<file path="src/rtl/segment_controller_if.sv">
// rtl/segment_controller_if.sv - SDRAM command and datapath modify handshake bundle
interface segment_controller_if #(
  parameter int ADDR_WID = 5
);
  logic [ADDR_WID-1:0] o_fragment_key;
  logic                o_cntl_s0_modify;
  logic                i_cntl_s0_modify_done;
  logic                o_sdram_read;
  logic                o_sdram_write;
  logic                i_sdram_waitrequest;
  logic                i_sdram_readdatavalid;

  modport master (
    output o_fragment_key, o_cntl_s0_modify, o_sdram_read, o_sdram_write,
    input  i_cntl_s0_modify_done, i_sdram_waitrequest, i_sdram_readdatavalid
  );

  modport slave (
    input  o_fragment_key, o_cntl_s0_modify, o_sdram_read, o_sdram_write,
    output i_cntl_s0_modify_done, i_sdram_waitrequest, i_sdram_readdatavalid
  );
endinterface

</file>
<file path="src/rtl/segment_controller.sv">
// rtl/segment_controller.sv - programs one rule by read/modify/write of each key fragment
module segment_controller #(
  parameter int DATA_BITS = 10,
  parameter int FRAGMENTS = 5,
  parameter int FRAG_BITS = 3,
  parameter int TIMEOUT   = 255
) (
  input  logic                 clk,
  input  logic                 reset,
  input  logic                 i_start,
  input  logic [DATA_BITS-1:0] i_key,
  output logic                 o_busy,
  output logic                 o_done,
  output logic                 o_error,
  segment_controller_if.master bus
);
  localparam int FRAG_WID = DATA_BITS / FRAGMENTS;
  localparam int ADDR_WID = FRAG_BITS + FRAG_WID;
  localparam int CNT_W    = $clog2(TIMEOUT + 1);

  typedef enum logic [3:0] {
    S_IDLE, S_ADDR, S_RD_REQ, S_RD_WAIT, S_SETTLE,
    S_MODIFY, S_WR_REQ, S_NEXT, S_DONE, S_ABORT
  } state_t;

  state_t               r_state;
  logic [DATA_BITS-1:0] r_key;
  logic [FRAG_BITS-1:0] r_f;
  logic [CNT_W-1:0]     r_cnt;
  logic [ADDR_WID-1:0]  r_frag_key;
  logic                 r_busy;
  logic                 r_done;
  logic                 r_error;
  logic                 r_read;
  logic                 r_write;
  logic                 r_modify;

  logic [FRAG_BITS-1:0] w_next_f;
  logic [FRAG_WID-1:0]  w_next_slice;
  logic                 w_last;

  assign w_next_f     = r_f + 1'b1;
  assign w_next_slice = r_key[FRAG_WID * int'(w_next_f) +: FRAG_WID];
  assign w_last       = (r_f == FRAG_BITS'(FRAGMENTS - 1));

  always_ff @(posedge clk or negedge reset) begin
    if (!reset) begin
      r_state    <= S_IDLE;
      r_key      <= '0;
      r_f        <= '0;
      r_cnt      <= '0;
      r_frag_key <= '0;
      r_busy     <= 1'b0;
      r_done     <= 1'b0;
      r_error    <= 1'b0;
      r_read     <= 1'b0;
      r_write    <= 1'b0;
      r_modify   <= 1'b0;
    end else begin
      r_done  <= 1'b0;
      r_error <= 1'b0;
      case (r_state)
        S_IDLE: begin
          if (i_start) begin
            r_key      <= i_key;
            r_f        <= '0;
            r_cnt      <= '0;
            r_busy     <= 1'b1;
            r_frag_key <= {FRAG_BITS'(0), i_key[FRAG_WID-1:0]};
            r_state    <= S_ADDR;
          end
        end
        S_ADDR: begin
          r_read  <= 1'b1;
          r_state <= S_RD_REQ;
        end
        S_RD_REQ: begin
          if (!bus.i_sdram_waitrequest) begin
            r_read  <= 1'b0;
            r_cnt   <= '0;
            // data may already be valid in the accept cycle
            r_state <= bus.i_sdram_readdatavalid ? S_SETTLE : S_RD_WAIT;
          end
        end
        S_RD_WAIT: begin
          if (bus.i_sdram_readdatavalid) begin
            r_state <= S_SETTLE;
          end else if (r_cnt == CNT_W'(TIMEOUT - 1)) begin
            r_error <= 1'b1;
            r_state <= S_ABORT;
          end else begin
            r_cnt <= r_cnt + 1'b1;
          end
        end
        S_SETTLE: begin
          r_modify <= 1'b1;
          r_state  <= S_MODIFY;
        end
        S_MODIFY: begin
          if (bus.i_cntl_s0_modify_done) begin
            r_modify <= 1'b0;
            r_write  <= 1'b1;
            r_state  <= S_WR_REQ;
          end
        end
        S_WR_REQ: begin
          if (!bus.i_sdram_waitrequest) begin
            r_write <= 1'b0;
            r_state <= S_NEXT;
          end
        end
        S_NEXT: begin
          if (w_last) begin
            r_done  <= 1'b1;
            r_state <= S_DONE;
          end else begin
            r_f        <= w_next_f;
            r_frag_key <= {w_next_f, w_next_slice};
            r_state    <= S_ADDR;
          end
        end
        S_DONE, S_ABORT: begin
          r_busy  <= 1'b0;
          r_state <= S_IDLE;
        end
        default: r_state <= S_IDLE;
      endcase
    end
  end

  assign o_busy               = r_busy;
  assign o_done               = r_done;
  assign o_error              = r_error;
  assign bus.o_fragment_key   = r_frag_key;
  assign bus.o_cntl_s0_modify = r_modify;
  assign bus.o_sdram_read     = r_read;
  assign bus.o_sdram_write    = r_write;
endmodule

</file>
<file path="src/flat_wrapper.sv">
// flat-port wrapper written by rule: the top's interface ports become plain ports
module segment_controller_flat 
#(
  parameter int DATA_BITS = 10,
  parameter int FRAGMENTS = 5,
  parameter int FRAG_BITS = 3,
  parameter int TIMEOUT   = 255
)
  (clk, reset, i_start, i_key, o_busy, o_done, o_error, bus_o_fragment_key, bus_o_cntl_s0_modify, bus_o_sdram_read, bus_o_sdram_write, bus_i_cntl_s0_modify_done, bus_i_sdram_waitrequest, bus_i_sdram_readdatavalid);
  segment_controller_if #(.ADDR_WID(5)) bus_i ();
  input  logic clk;
  input  logic reset;
  input  logic i_start;
  input  logic [DATA_BITS-1:0] i_key;
  output logic o_busy;
  output logic o_done;
  output logic o_error;
  output wire logic [$bits(bus_i.o_fragment_key)-1:0] bus_o_fragment_key;
  output wire logic [$bits(bus_i.o_cntl_s0_modify)-1:0] bus_o_cntl_s0_modify;
  output wire logic [$bits(bus_i.o_sdram_read)-1:0] bus_o_sdram_read;
  output wire logic [$bits(bus_i.o_sdram_write)-1:0] bus_o_sdram_write;
  input wire logic [$bits(bus_i.i_cntl_s0_modify_done)-1:0] bus_i_cntl_s0_modify_done;
  input wire logic [$bits(bus_i.i_sdram_waitrequest)-1:0] bus_i_sdram_waitrequest;
  input wire logic [$bits(bus_i.i_sdram_readdatavalid)-1:0] bus_i_sdram_readdatavalid;
  assign bus_o_fragment_key = bus_i.o_fragment_key;
  assign bus_o_cntl_s0_modify = bus_i.o_cntl_s0_modify;
  assign bus_o_sdram_read = bus_i.o_sdram_read;
  assign bus_o_sdram_write = bus_i.o_sdram_write;
  assign bus_i.i_cntl_s0_modify_done = bus_i_cntl_s0_modify_done;
  assign bus_i.i_sdram_waitrequest = bus_i_sdram_waitrequest;
  assign bus_i.i_sdram_readdatavalid = bus_i_sdram_readdatavalid;
  segment_controller #(.DATA_BITS(DATA_BITS), .FRAGMENTS(FRAGMENTS), .FRAG_BITS(FRAG_BITS), .TIMEOUT(TIMEOUT)) u_core (.clk(clk), .reset(reset), .i_start(i_start), .i_key(i_key), .o_busy(o_busy), .o_done(o_done), .o_error(o_error), .bus(bus_i));
endmodule
</file>
<file path="config.mk">
export PLATFORM = asap7
export DESIGN_NAME = segment_controller_flat
export DESIGN_NICKNAME = d
export VERILOG_FILES = /design/src/rtl/segment_controller_if.sv /design/src/rtl/segment_controller.sv /design/src/flat_wrapper.sv
export SDC_FILE = /design/constraint.sdc
export NUM_CORES = 1
export LEC_CHECK = 0
export BUFFER_PORTS_ARGS = -buffer_cell BUFx4_ASAP7_75t_R
export CORE_UTILIZATION = 50
export CORNER = BC
export CTS_BUF_LIST = BUFx4_ASAP7_75t_R
export CTS_CLUSTER_SIZE = 40
export DETAILED_ROUTE_END_ITERATION = 16
export PLACE_DENSITY = 0.73
export SLEW_MARGIN = 20
export SYNTH_ARGS = -nofsm -noshare
export SYNTH_HDL_FRONTEND = slang
export SYNTH_SLANG_ARGS = --single-unit
</file>
<file path="constraint.sdc">
# times in ps, capacitances in fF
create_clock -name clk -period 380 [get_ports clk]
set_input_delay 19 -clock clk [delete_from_list [all_inputs] [get_ports clk]]
set_output_delay 19 -clock clk [all_outputs]
set_load 0.5 [all_outputs]
</file>
==> results of run 1 <==
-- worst min path at each step --
stage              from                                      end  slack (ps)  cells past startpoint
2_1_floorplan     reset  u_core.bus.o_cntl_s0_modify$_DFFE_PN0P_           2                      0
3_3_place_gp      reset     u_core.bus.o_sdram_write$_DFFE_PN0P_          31                      1
3_5_place_dp      reset     u_core.bus.o_sdram_write$_DFFE_PN0P_          31                      1
4_1_cts        i_key[5]              u_core.r_key[5]$_DFFE_PN0P_           4                      3
5_1_grt        i_key[7]              u_core.r_key[7]$_DFFE_PN0P_           3                      3
6_report       i_key[5]              u_core.r_key[5]$_DFFE_PN0P_           5                      3
-- cell usage after synthesis, drive strengths merged --
library cell	count	area, sq um
DFFASRHQN	33	12.51
AND3	16	1.400
OR5	1	0.1166
OR2	4	0.3499
OAI22	2	0.2916
AND2	8	0.7582
AO21	16	1.400
NAND2	8	0.6998
NOR3	1	0.1604
OR4	7	0.7144
NOR2	14	1.225
AO32	6	0.6998
OR3	6	0.5249
OA21	11	1.123
TIEHI	1	0.04374
AOI22	1	0.1458
INV	24	1.050
AOI21	4	0.4666
BUF	13	1.108
OA211	9	1.050
OA31	2	0.4374
OAI21	9	1.050
XNOR2	1	0.1604
-- layer usage --
metal	share of wire (%)	routed length [um]	up-vias
M7	0	0	-
M6	0	0	0
M5	3.3	16	0
M4	8.5	41	21
M3	49	238	104
M2	39	187	1096
M1	-	-	769
-- cell families after synthesis --
family | Yosys count
AO/OA/AOI/OAI | 60
other | 1
AND/OR/NAND/NOR | 65
XOR/XNOR | 1
buffers and inverters | 37
flip-flops | 33
-- through the flow --
step | hold WS [ps] | instances | total power [uW] | util, %
floorplan | 2.097 | 229 | 487.8 | -
global placement | 30.78 | 296 | 527.0 | 59.78
detailed placement | 31.10 | 296 | 528.7 | 59.78
CTS | 3.718 | 314 | 622.8 | 62.66
global route | 2.896 | 314 | 644.7 | 62.66
finish | 4.612 | 314 | 621.0 | 62.66
-- worst max-delay path, stage by stage, from the launching register on --
cell,delay (ps)
DFFASRHQNx1,69
AND3x1,44
OA211x2,30
OAI21x1,31
OAI21x1,15
OA211x2,21
-- registers in the layout (all words and copies together) (netlist names) --
name / count
u_core.r_key: 10
u_core.r_cnt: 8
u_core.r_state: 4
u_core.r_f: 3
u_core.bus.o_fragment_key: 2
u_core.bus.o_cntl_s0_modify: 1
u_core.bus.o_sdram_read: 1
u_core.bus.o_sdram_write: 1
u_core.o_busy: 1
u_core.o_done: 1
u_core.o_error: 1
-- power by group through the flow --
stage               logic, uW  registers [uW]  clock network, uW
floorplan                 282             205                  0
global placement          292             235                  0
detailed placement        293             236                  0
CTS                       296             233               93.3
global route              311             236               97.8
finish                    296             233               91.9
-- area by class of cell --
cell class,instances,area (sq um)
Clock buffer,8,0.8165
Timing Repair Buffer,36,3.383
Fill cell,304,19.99
Sequential cell,33,12.51
Tap cell,54,1.575
Multi-Input combinational cell,126,12.77
Tie cell,33,1.443
Inverter,24,1.050
-- what timing repair did --
action | CTS | global route
hold buffers | 10 | 0
setup buffers | 0 | 0
resized for setup | 0 | 0
endpoints found under the hold margin | 40 | 0
==> impl_metrics.csv, run 1 <==
group,metric,value,unit
die,rows,27,
flow_run,cap_violations,0,
timing,relSlewSlack,74.61,%
critical_path,crit_path_start,"u_core.r_state[1]$_DFFE_PN0P_",
placement,placed_area,32.00,sq um
global_routing,grt_max_degree,33,
die,die_area,88.60,sq um
power,p_comb_share,47.7,%
final_layout,n_antenna_cell,0,
placement,dp_hpwl,356,um
placement,dp_slack,156.4,ps
timing,post-route-period-util,60.24,%
drt,wl,484,um
final_layout,finalInstanceArea,33.55,sq um
timing,setup_violations,0,
logic_synthesis,synth_adder_area_share,0,%
drt,drt_iter0_drc,95,
cts,clk_pin_slew,15,ps
logic_synthesis,syn_avg_cell_area,0.1395,sq um
cts,cts_buffers,5,
final_layout,layout_common_cells,"BUFx4 (34), DFFASRHQNx1 (33), TIEHIx1 (33)",
global_routing,grt_pass1_wl,792,um
die,die_h,9.413,um
power,seqPwrFrac,37.5,%
hold_path,hold_class,"in -> reg",
critical_path,cp.arrival,256,ps
die,io_pins,27,
timing,max_freq,4.369,GHz
logic_synthesis,ys_ff_latch,33,
timing,finalClockSkew,2.312,ps
timing,fin_crit,228.9,ps
cts,cts_tree,"done",
global_routing,grt_util_m2,15.83,%
global_routing,use_m4,2.701,%
critical_path,crit_path_end,"u_core.r_cnt[3]$_DFFE_PN0P_",
critical_path,crit_path_end_kind,"flop",
timing,setup_slack,151.1,ps
logic_synthesis,synthDistinctLibCells,26,
critical_path,critPathRequiredTime,407,ps
logic_synthesis,syn_inst,197,
power,swShare,38.27,%
timing,finalHoldViolations,0,
drt,drc,0,
logic_synthesis,synth_area,27.48,sq um
timing,tightest_slew,81.26,ps
power,p_clk_share,14.8,%
final_layout,final_common_cell,"BUFx4",
power,ir_drop,3.076,mV
logic_synthesis,ys_warn_count,1,
drt,via_per_inst,6.338,
timing,drv_slew,0,
power,p_int,383.3,uW
cts,clockBufferDepth,2,
critical_path,rr_endpoint,"u_core.r_cnt[3]$_DFFE_PN0P_",
logic_synthesis,synth_comb_area_leader,"compound AO/OA/AOI/OAI gates",
placement,port_buffers,26,
critical_path,worst_setup_path_start_kind,"flop",
placement,gp_congestion,0.5409,
final_layout,syn_to_final_growth,22.07,%
logic_synthesis,yosysSeqAreaShare,45.52,%
global_routing,overflow,0,
die,core,53.54,sq um
drt,vias,1990,
critical_path,worstRegToRegCells,5,
global_routing,grt_pass1_vias,1793,
global_routing,grt.total_usage,7.124,%
power,powerDensity,18510,nW/um^2
timing,tns,0,ps
drt,drtPass1Iterations,3,
critical_path,r2r-start,"u_core.r_state[1]$_DFFE_PN0P_",
cts,clock-sinks,33,
cts,htreeDepth,2,
drt,drt-wirelength-per-cell,1.541,um
global_routing,busiest_layer,"M2",
power,switchingPower,237.7,uW
logic_synthesis,synthXorXnorAreaFrac,0.5836,%
critical_path,r2r_setup_slack,151,ps
final_layout,final_nets,275,
final_layout,drive_gt1_share,30.38,%
die,die_w,9.413,um
logic_synthesis,synth_compound_area_share,24.24,%
drt,ant_nets,0,
outcome,status,"complete, no violations",
critical_path,path_class,"reg -> reg",
global_routing,grtUsagem3,13.91,%
cts,cts_root_buf,"BUFx4",
timing,rsz0062_at_grt,"false",
die,start_util,51.33,%
critical_path,worstPathMaxFanout,13,
logic_synthesis,synthSimpleGateAreaFrac,21.64,%
power,leakage,0.01595,uW
cts,clk_latency,40,ps
(Power assumes the default switching activity.)
==> inputs of run 2 (changes only) <==
==> constraint.sdc (replaced) <==
# times in ps, capacitances in fF
create_clock -name clk -period 212 [get_ports clk]
set_input_delay 10.6 -clock clk [delete_from_list [all_inputs] [get_ports clk]]
set_output_delay 10.6 -clock clk [all_outputs]
set_load 0.5 [all_outputs]
==> run 2 against run 1 <==
  * Sequential share of layout area decreased by 2.0 points
  * Sequential power increased by 65%
  * Combinational power increased by 110%
  * Largest cell class unchanged
  * Via count increased by 3.6%
  * Critical path type unchanged
  * Non-clock buffer count increased by 24
  * Cell count increased by 7.6%
==> impl_metrics.csv, run 2 (synthesis gave the netlist of run 1 again) <==
group,metric,value,unit
critical_path,crit_path_end_kind,"flop",
critical_path,worstPathMaxFanout,13,
critical_path,critPathMaxStageDelay,50,ps
final_layout,drive_gt1_share,36.27,%
critical_path,cp.arrival,230,ps
die,start_util,51.33,%
timing,setup_slack,11.05,ps
final_layout,finalInstanceArea,35.43,sq um
power,powerDensity,32520,nW/um^2
timing,setup_violations,0,
power,seqPwrFrac,33.3,%
critical_path,r2r-start,"u_core.r_cnt[3]$_DFFE_PN0P_",
critical_path,worst_setup_path_start_kind,"flop",
die,die_w,9.413,um
global_routing,grt_pass1_wl,824,um
outcome,status,"complete, no violations",
timing,tightest_slew,101.5,ps
timing,max_freq,4.976,GHz
placement,gp_congestion,0.5556,
critical_path,crit_buf_inv,0,
power,p_int,709.6,uW
critical_path,worstRegToRegCells,5,
drt,ant_nets,0,
cts,htreeDepth,2,
cts,postCtsSetupRepairBufs,0,
drt,via_per_inst,6.098,
drt,wl,488,um
final_layout,largest_reg_flops,10,
timing,relSlewSlack,68.28,%
hold_path,worstHoldStart,"bus_i_cntl_s0_modify_done",
critical_path,path_class,"reg -> reg",
power,switchingPower,442.4,uW
power,total_power,1152,uW
drt,vias,2061,
drt,drtPass1Iterations,3,
final_layout,largestRegisters,"u_core.r_key: 10 flops, u_core.r_cnt: 8 flops, u_core.r_state: 4 flops",
final_layout,n_fill_cell,302,
cts,clockBufferDepth,2,
placement,placedCellCount,310,
drt,drt-wirelength-per-cell,1.444,um
drt,drt_iter0_drc,55,
critical_path,critPathRequiredTime,241,ps
timing,post-route-period-util,94.79,%
flow_run,cap_violations,0,
critical_path,crit_chain,"OR5x1, OA31x2, OAI21x1, OR3x1, AND3x1",
cts,cts_tree,"done",
timing,fin_crit,201.0,ps
critical_path,cp_slowest_cell,"DFFASRHQNx1",
hold_path,hold_class,"in -> reg",
power,swShare,38.41,%
placement,port_buffers,26,
critical_path,r2r_setup_slack,11,ps
timing,finalHoldViolations,0,
final_layout,largest_register,"u_core.r_key",
hold_path,hold_path_depth,4,
final_layout,stdcell_count,338,
critical_path,rr_endpoint,"u_core.r_cnt[6]$_DFFE_PN0P_",
power,p_comb_share,53.4,%
timing,drv_slew,0,
timing,tns,0,ps
final_layout,n_antenna_cell,0,
power,leakage,0.01782,uW
cts,cts_root_buf,"BUFx4",
final_layout,syn_to_final_growth,28.91,%
cts,cts_buffers,5,
power,ir_drop,6.838,mV
cts,clk_pin_slew,16,ps
power,p_clk_share,13.3,%
die,rows,27,
die,die_h,9.413,um
die,core,53.54,sq um
global_routing,grt.total_usage,7.215,%
cts,clock-sinks,33,
final_layout,layout_common_cells,"DFFASRHQNx1 (33), TIEHIx1 (33), BUFx4 (32)",
global_routing,grt_pass1_vias,1944,
hold_path,hold_end,"u_core.bus.o_sdram_write$_DFFE_PN0P_",
critical_path,critPathTopFamily,"simple AND/OR/NAND/NOR gates",
global_routing,overflow,0,
die,die_area,88.60,sq um
final_layout,final_nets,299,
placement,placed_area,33.23,sq um
timing,rsz0062_at_grt,"false",
drt,drc,0,
placement,dp_slack,12.83,ps
cts,clk_latency,41,ps
placement,dp_hpwl,365.5,um
die,io_pins,27,
timing,finalClockSkew,2.375,ps
global_routing,grt_max_degree,34,
==> run 2: changes by cell type in the layout (fill, tap and decap cells not counted), sizes merged <==
cell,change
BUF,+22
INV,+2
==> run 2: stage by stage <==
| stage | hold slack, ps | util (%) |
|---|---|---|
| after floorplan | -6.304 | - |
| after global placement | 22.80 | 62.06 |
| after detailed placement | 22.97 | 62.06 |
| after CTS | 4.013 | 66.18 |
| after global routing | 4.734 | 66.18 |
| final | 4.164 | 66.18 |
==> run 2: area by class of cell <==
class / count / area, sq um / share of cell area (%)
flip-flops and latches: 33 / 12.51 / 35.31
clock inverters: 2 / 0.1312 / 0.3704
well taps: 54 / 1.575 / 4.444
inverters: 24 / 1.050 / 2.963
tie cells: 33 / 1.443 / 4.074
clock buffers: 6 / 0.6124 / 1.728
repair buffers: 60 / 5.336 / 15.06
multi-input cells: 126 / 12.77 / 36.05
==> run 2: per-layer routing <==
layer  vias to the layer above  global-route usage, %  routed length [um]
M1                         817                      -                   -
M2                        1111                  15.53                 180
M3                         111                  14.20                 237
M4                          22                  2.655                  49
M5                           0                  2.921                  21
M6                           0                      0                   0
M7                           -                      0                   0
==> run 2: worst max path at each step <==
| stage | cells past startpoint | slack [ps] | startpoint | end |
|---|---|---|---|---|
| floorplan | 8 | 18 | u_core.r_cnt[1]$_DFFE_PN0P_ | u_core.r_cnt[4]$_DFFE_PN0P_ |
| global placement | 5 | 15 | u_core.r_cnt[4]$_DFFE_PN0P_ | u_core.r_cnt[6]$_DFFE_PN0P_ |
| detailed placement | 5 | 13 | u_core.r_cnt[4]$_DFFE_PN0P_ | u_core.r_cnt[6]$_DFFE_PN0P_ |
| CTS | 5 | 12 | u_core.r_cnt[4]$_DFFE_PN0P_ | u_core.r_cnt[6]$_DFFE_PN0P_ |
| global route | 5 | 6 | u_core.r_cnt[4]$_DFFE_PN0P_ | u_core.r_cnt[6]$_DFFE_PN0P_ |
| finish | 5 | 11 | u_core.r_cnt[3]$_DFFE_PN0P_ | u_core.r_cnt[6]$_DFFE_PN0P_ |
==> run 2: tightest hold or removal path, stage by stage <==
cell and delay (ps):
BUFx4 15, INVx1 9, OR4x1 15, AOI22x1 7
==> run 2: what timing repair did <==
action | in CTS | in global routing
hold buffers | 20 | 0
resized for setup | 0 | 0
endpoints found under the hold margin | 44 | 0
==> run 2: power by group through the flow <==
stage                     Combinational (uW)  Sequential [uW]  Clock (uW)
final                                    615              384         153
after global routing                     645              389         162
after CTS                                617              384         156
after detailed placement                 607              390           0
after global placement                   605              389           0
after floorplan                          506              368           0
==> inputs of run 3 (changes only) <==
==> constraint.sdc (replaced) <==
# times in ps, capacitances in fF
create_clock -name clk -period 200 [get_ports clk]
set_input_delay 0 -clock clk [delete_from_list [all_inputs] [get_ports clk]]
set_output_delay 0 -clock clk [all_outputs]
set_load 0.5 [all_outputs]
==> run 3 against run 2 <==
  * Global-route usage up 0.44 points
  * Critical endpoint is now u_core.r_cnt[4]$_DFFE_PN0P_
  * Largest cell class unchanged
  * Flip-flop and latch count unchanged
  * Register-to-register slack about the same
==> impl_metrics.csv, run 3 (synthesis gave the netlist of run 1 again) <==
group,metric,value,unit
drt,via_per_inst,6.168,
critical_path,crit_buf_inv,1,
timing,tightest_slew,108.0,ps
drt,drt-wirelength-per-cell,1.460,um
final_layout,largest_register,"u_core.r_key",
final_layout,drive_gt1_share,39.26,%
final_layout,finalInstanceArea,36.52,sq um
die,rows,27,
critical_path,path_class,"reg -> reg",
final_layout,syn_to_final_growth,32.89,%
critical_path,crit_chain,"AND3x1, OA211x2, OAI21x1, BUFx6f, OAI21x1, OA211x2",
hold_path,hold_class,"in -> reg",
cts,cts_buffers,5,
final_layout,largestRegisters,"u_core.r_key: 10 flops, u_core.r_cnt: 8 flops, u_core.r_state: 4 flops",
timing,tns,0,ps
global_routing,grt.total_usage,7.652,%
drt,drc,0,
cts,htreeDepth,2,
timing,finalClockSkew,2.155,ps
placement,placed_area,33.72,sq um
critical_path,critPathMaxStageDelay,59,ps
power,powerDensity,34230,nW/um^2
timing,finalHoldViolations,0,
final_layout,n_antenna_cell,0,
placement,dp_hpwl,371.2,um
cts,clk_pin_slew,17,ps
cts,clk_latency,41,ps
critical_path,critPathRequiredTime,228,ps
critical_path,r2r_setup_slack,10,ps
power,ir_drop,6.506,mV
global_routing,grt_pass1_wl,861,um
drt,drt_iter0_drc,57,
cts,cts_root_buf,"BUFx4",
cts,cts_resized,0,
final_layout,largest_reg_flops,10,
power,leakage,0.01895,uW
critical_path,worstPathMaxFanout,13,
critical_path,critPathTopFamily,"compound AO/OA/AOI/OAI gates",
final_layout,layout.area.seq,12.51,sq um
die,io_pins,27,
global_routing,grt_max_degree,34,
die,die_h,9.413,um
cts,clockBufferDepth,2,
critical_path,cp.arrival,218,ps
timing,relSlewSlack,66.26,%
global_routing,grt_pass1_vias,1982,
timing,setup_violations,0,
cts,ctsHoldBuffers,29,
drt,vias,2171,
drt,drtPass1Iterations,2,
die,core,53.54,sq um
timing,drv_slew,0,
timing,max_freq,5.252,GHz
die,start_util,51.33,%
final_layout,layout_common_cells,"DFFASRHQNx1 (33), TIEHIx1 (33), BUFx4 (31)",
cts,postCtsSetupRepairBufs,0,
critical_path,crit_path_end_kind,"flop",
final_layout,final_nets,313,
timing,holdWs,0.1140,ps
cts,clock-sinks,33,
final_layout,multi_input_area,12.77,sq um
flow_run,cap_violations,0,
die,die_w,9.413,um
drt,wl,514,um
timing,fin_crit,190.4,ps
final_layout,n_fill_cell,281,
global_routing,overflow,0,
placement,gp_congestion,0.5409,
critical_path,worst_setup_path_start_kind,"flop",
die,die_area,88.60,sq um
placement,port_buffers,26,
drt,ant_nets,0,
timing,rsz0062_at_grt,"false",
critical_path,cp_slowest_cell,"DFFASRHQNx1",
cts,cts_tree,"done",
outcome,status,"complete, no violations",
timing,post-route-period-util,95.19,%
[run 3: metrics by stage]
stage	worst slack [ps]	util, %	total power, uW	instances
6_report	9.613	68.22	1250	352
5_1_grt	3.869	68.22	1295	352
4_1_cts	11.28	68.22	1250	352
3_5_place_dp	14.49	62.99	1074	315
3_3_place_gp	16.46	62.99	1070	315
2_1_floorplan	5.992	-	926.8	229
[run 3: worst paths after layout]
check,start,end,depth (start not counted)
max in group asynchronous,reset,u_core.bus.o_fragment_key[1]$_DFFE_PN0P_,3
min reg2reg,u_core.r_key[5]$_DFFE_PN0P_,u_core.r_key[5]$_DFFE_PN0P_,2
max reg2reg,u_core.r_state[1]$_DFFE_PN0P_,u_core.r_cnt[4]$_DFFE_PN0P_,6
max,u_core.r_state[1]$_DFFE_PN0P_,u_core.r_cnt[4]$_DFFE_PN0P_,6
min,i_key[1],u_core.r_key[1]$_DFFE_PN0P_,4
min in group asynchronous,reset,u_core.bus.o_sdram_read$_DFFE_PN0P_,3
[run 3: area by class of cell]
cell class	count	share of cell area, %
repair buffers	74	17.76
flip-flops and latches	33	34.25
inverters	24	2.874
clock buffers	5	1.397
well taps	54	4.311
multi-input cells	126	34.97
clock inverters	3	0.4790
tie cells	33	3.952
[run 3: tightest hold or removal path, stage by stage]
cell and delay (ps):
BUFx2 10, BUFx4 17, BUFx2 13, AO21x1 14
[run 3: layer usage]
layer,up-vias,global-route usage [%],routed length (um)
M5,0,2.288,15
M4,24,2.375,47
M6,0,0,0
M1,845,-,-
M3,129,15.85,268
M2,1173,16.65,182
M7,-,0,0
[run 3: report_power, final]
group | switching (uW) | total [uW] | internal, uW | leakage [uW]
Sequential | 64.8 | 404 | 339 | 0.00362
Combinational | 328 | 693 | 364 | 0.0149
Clock | 88.6 | 153 | 64.7 | 0.000478
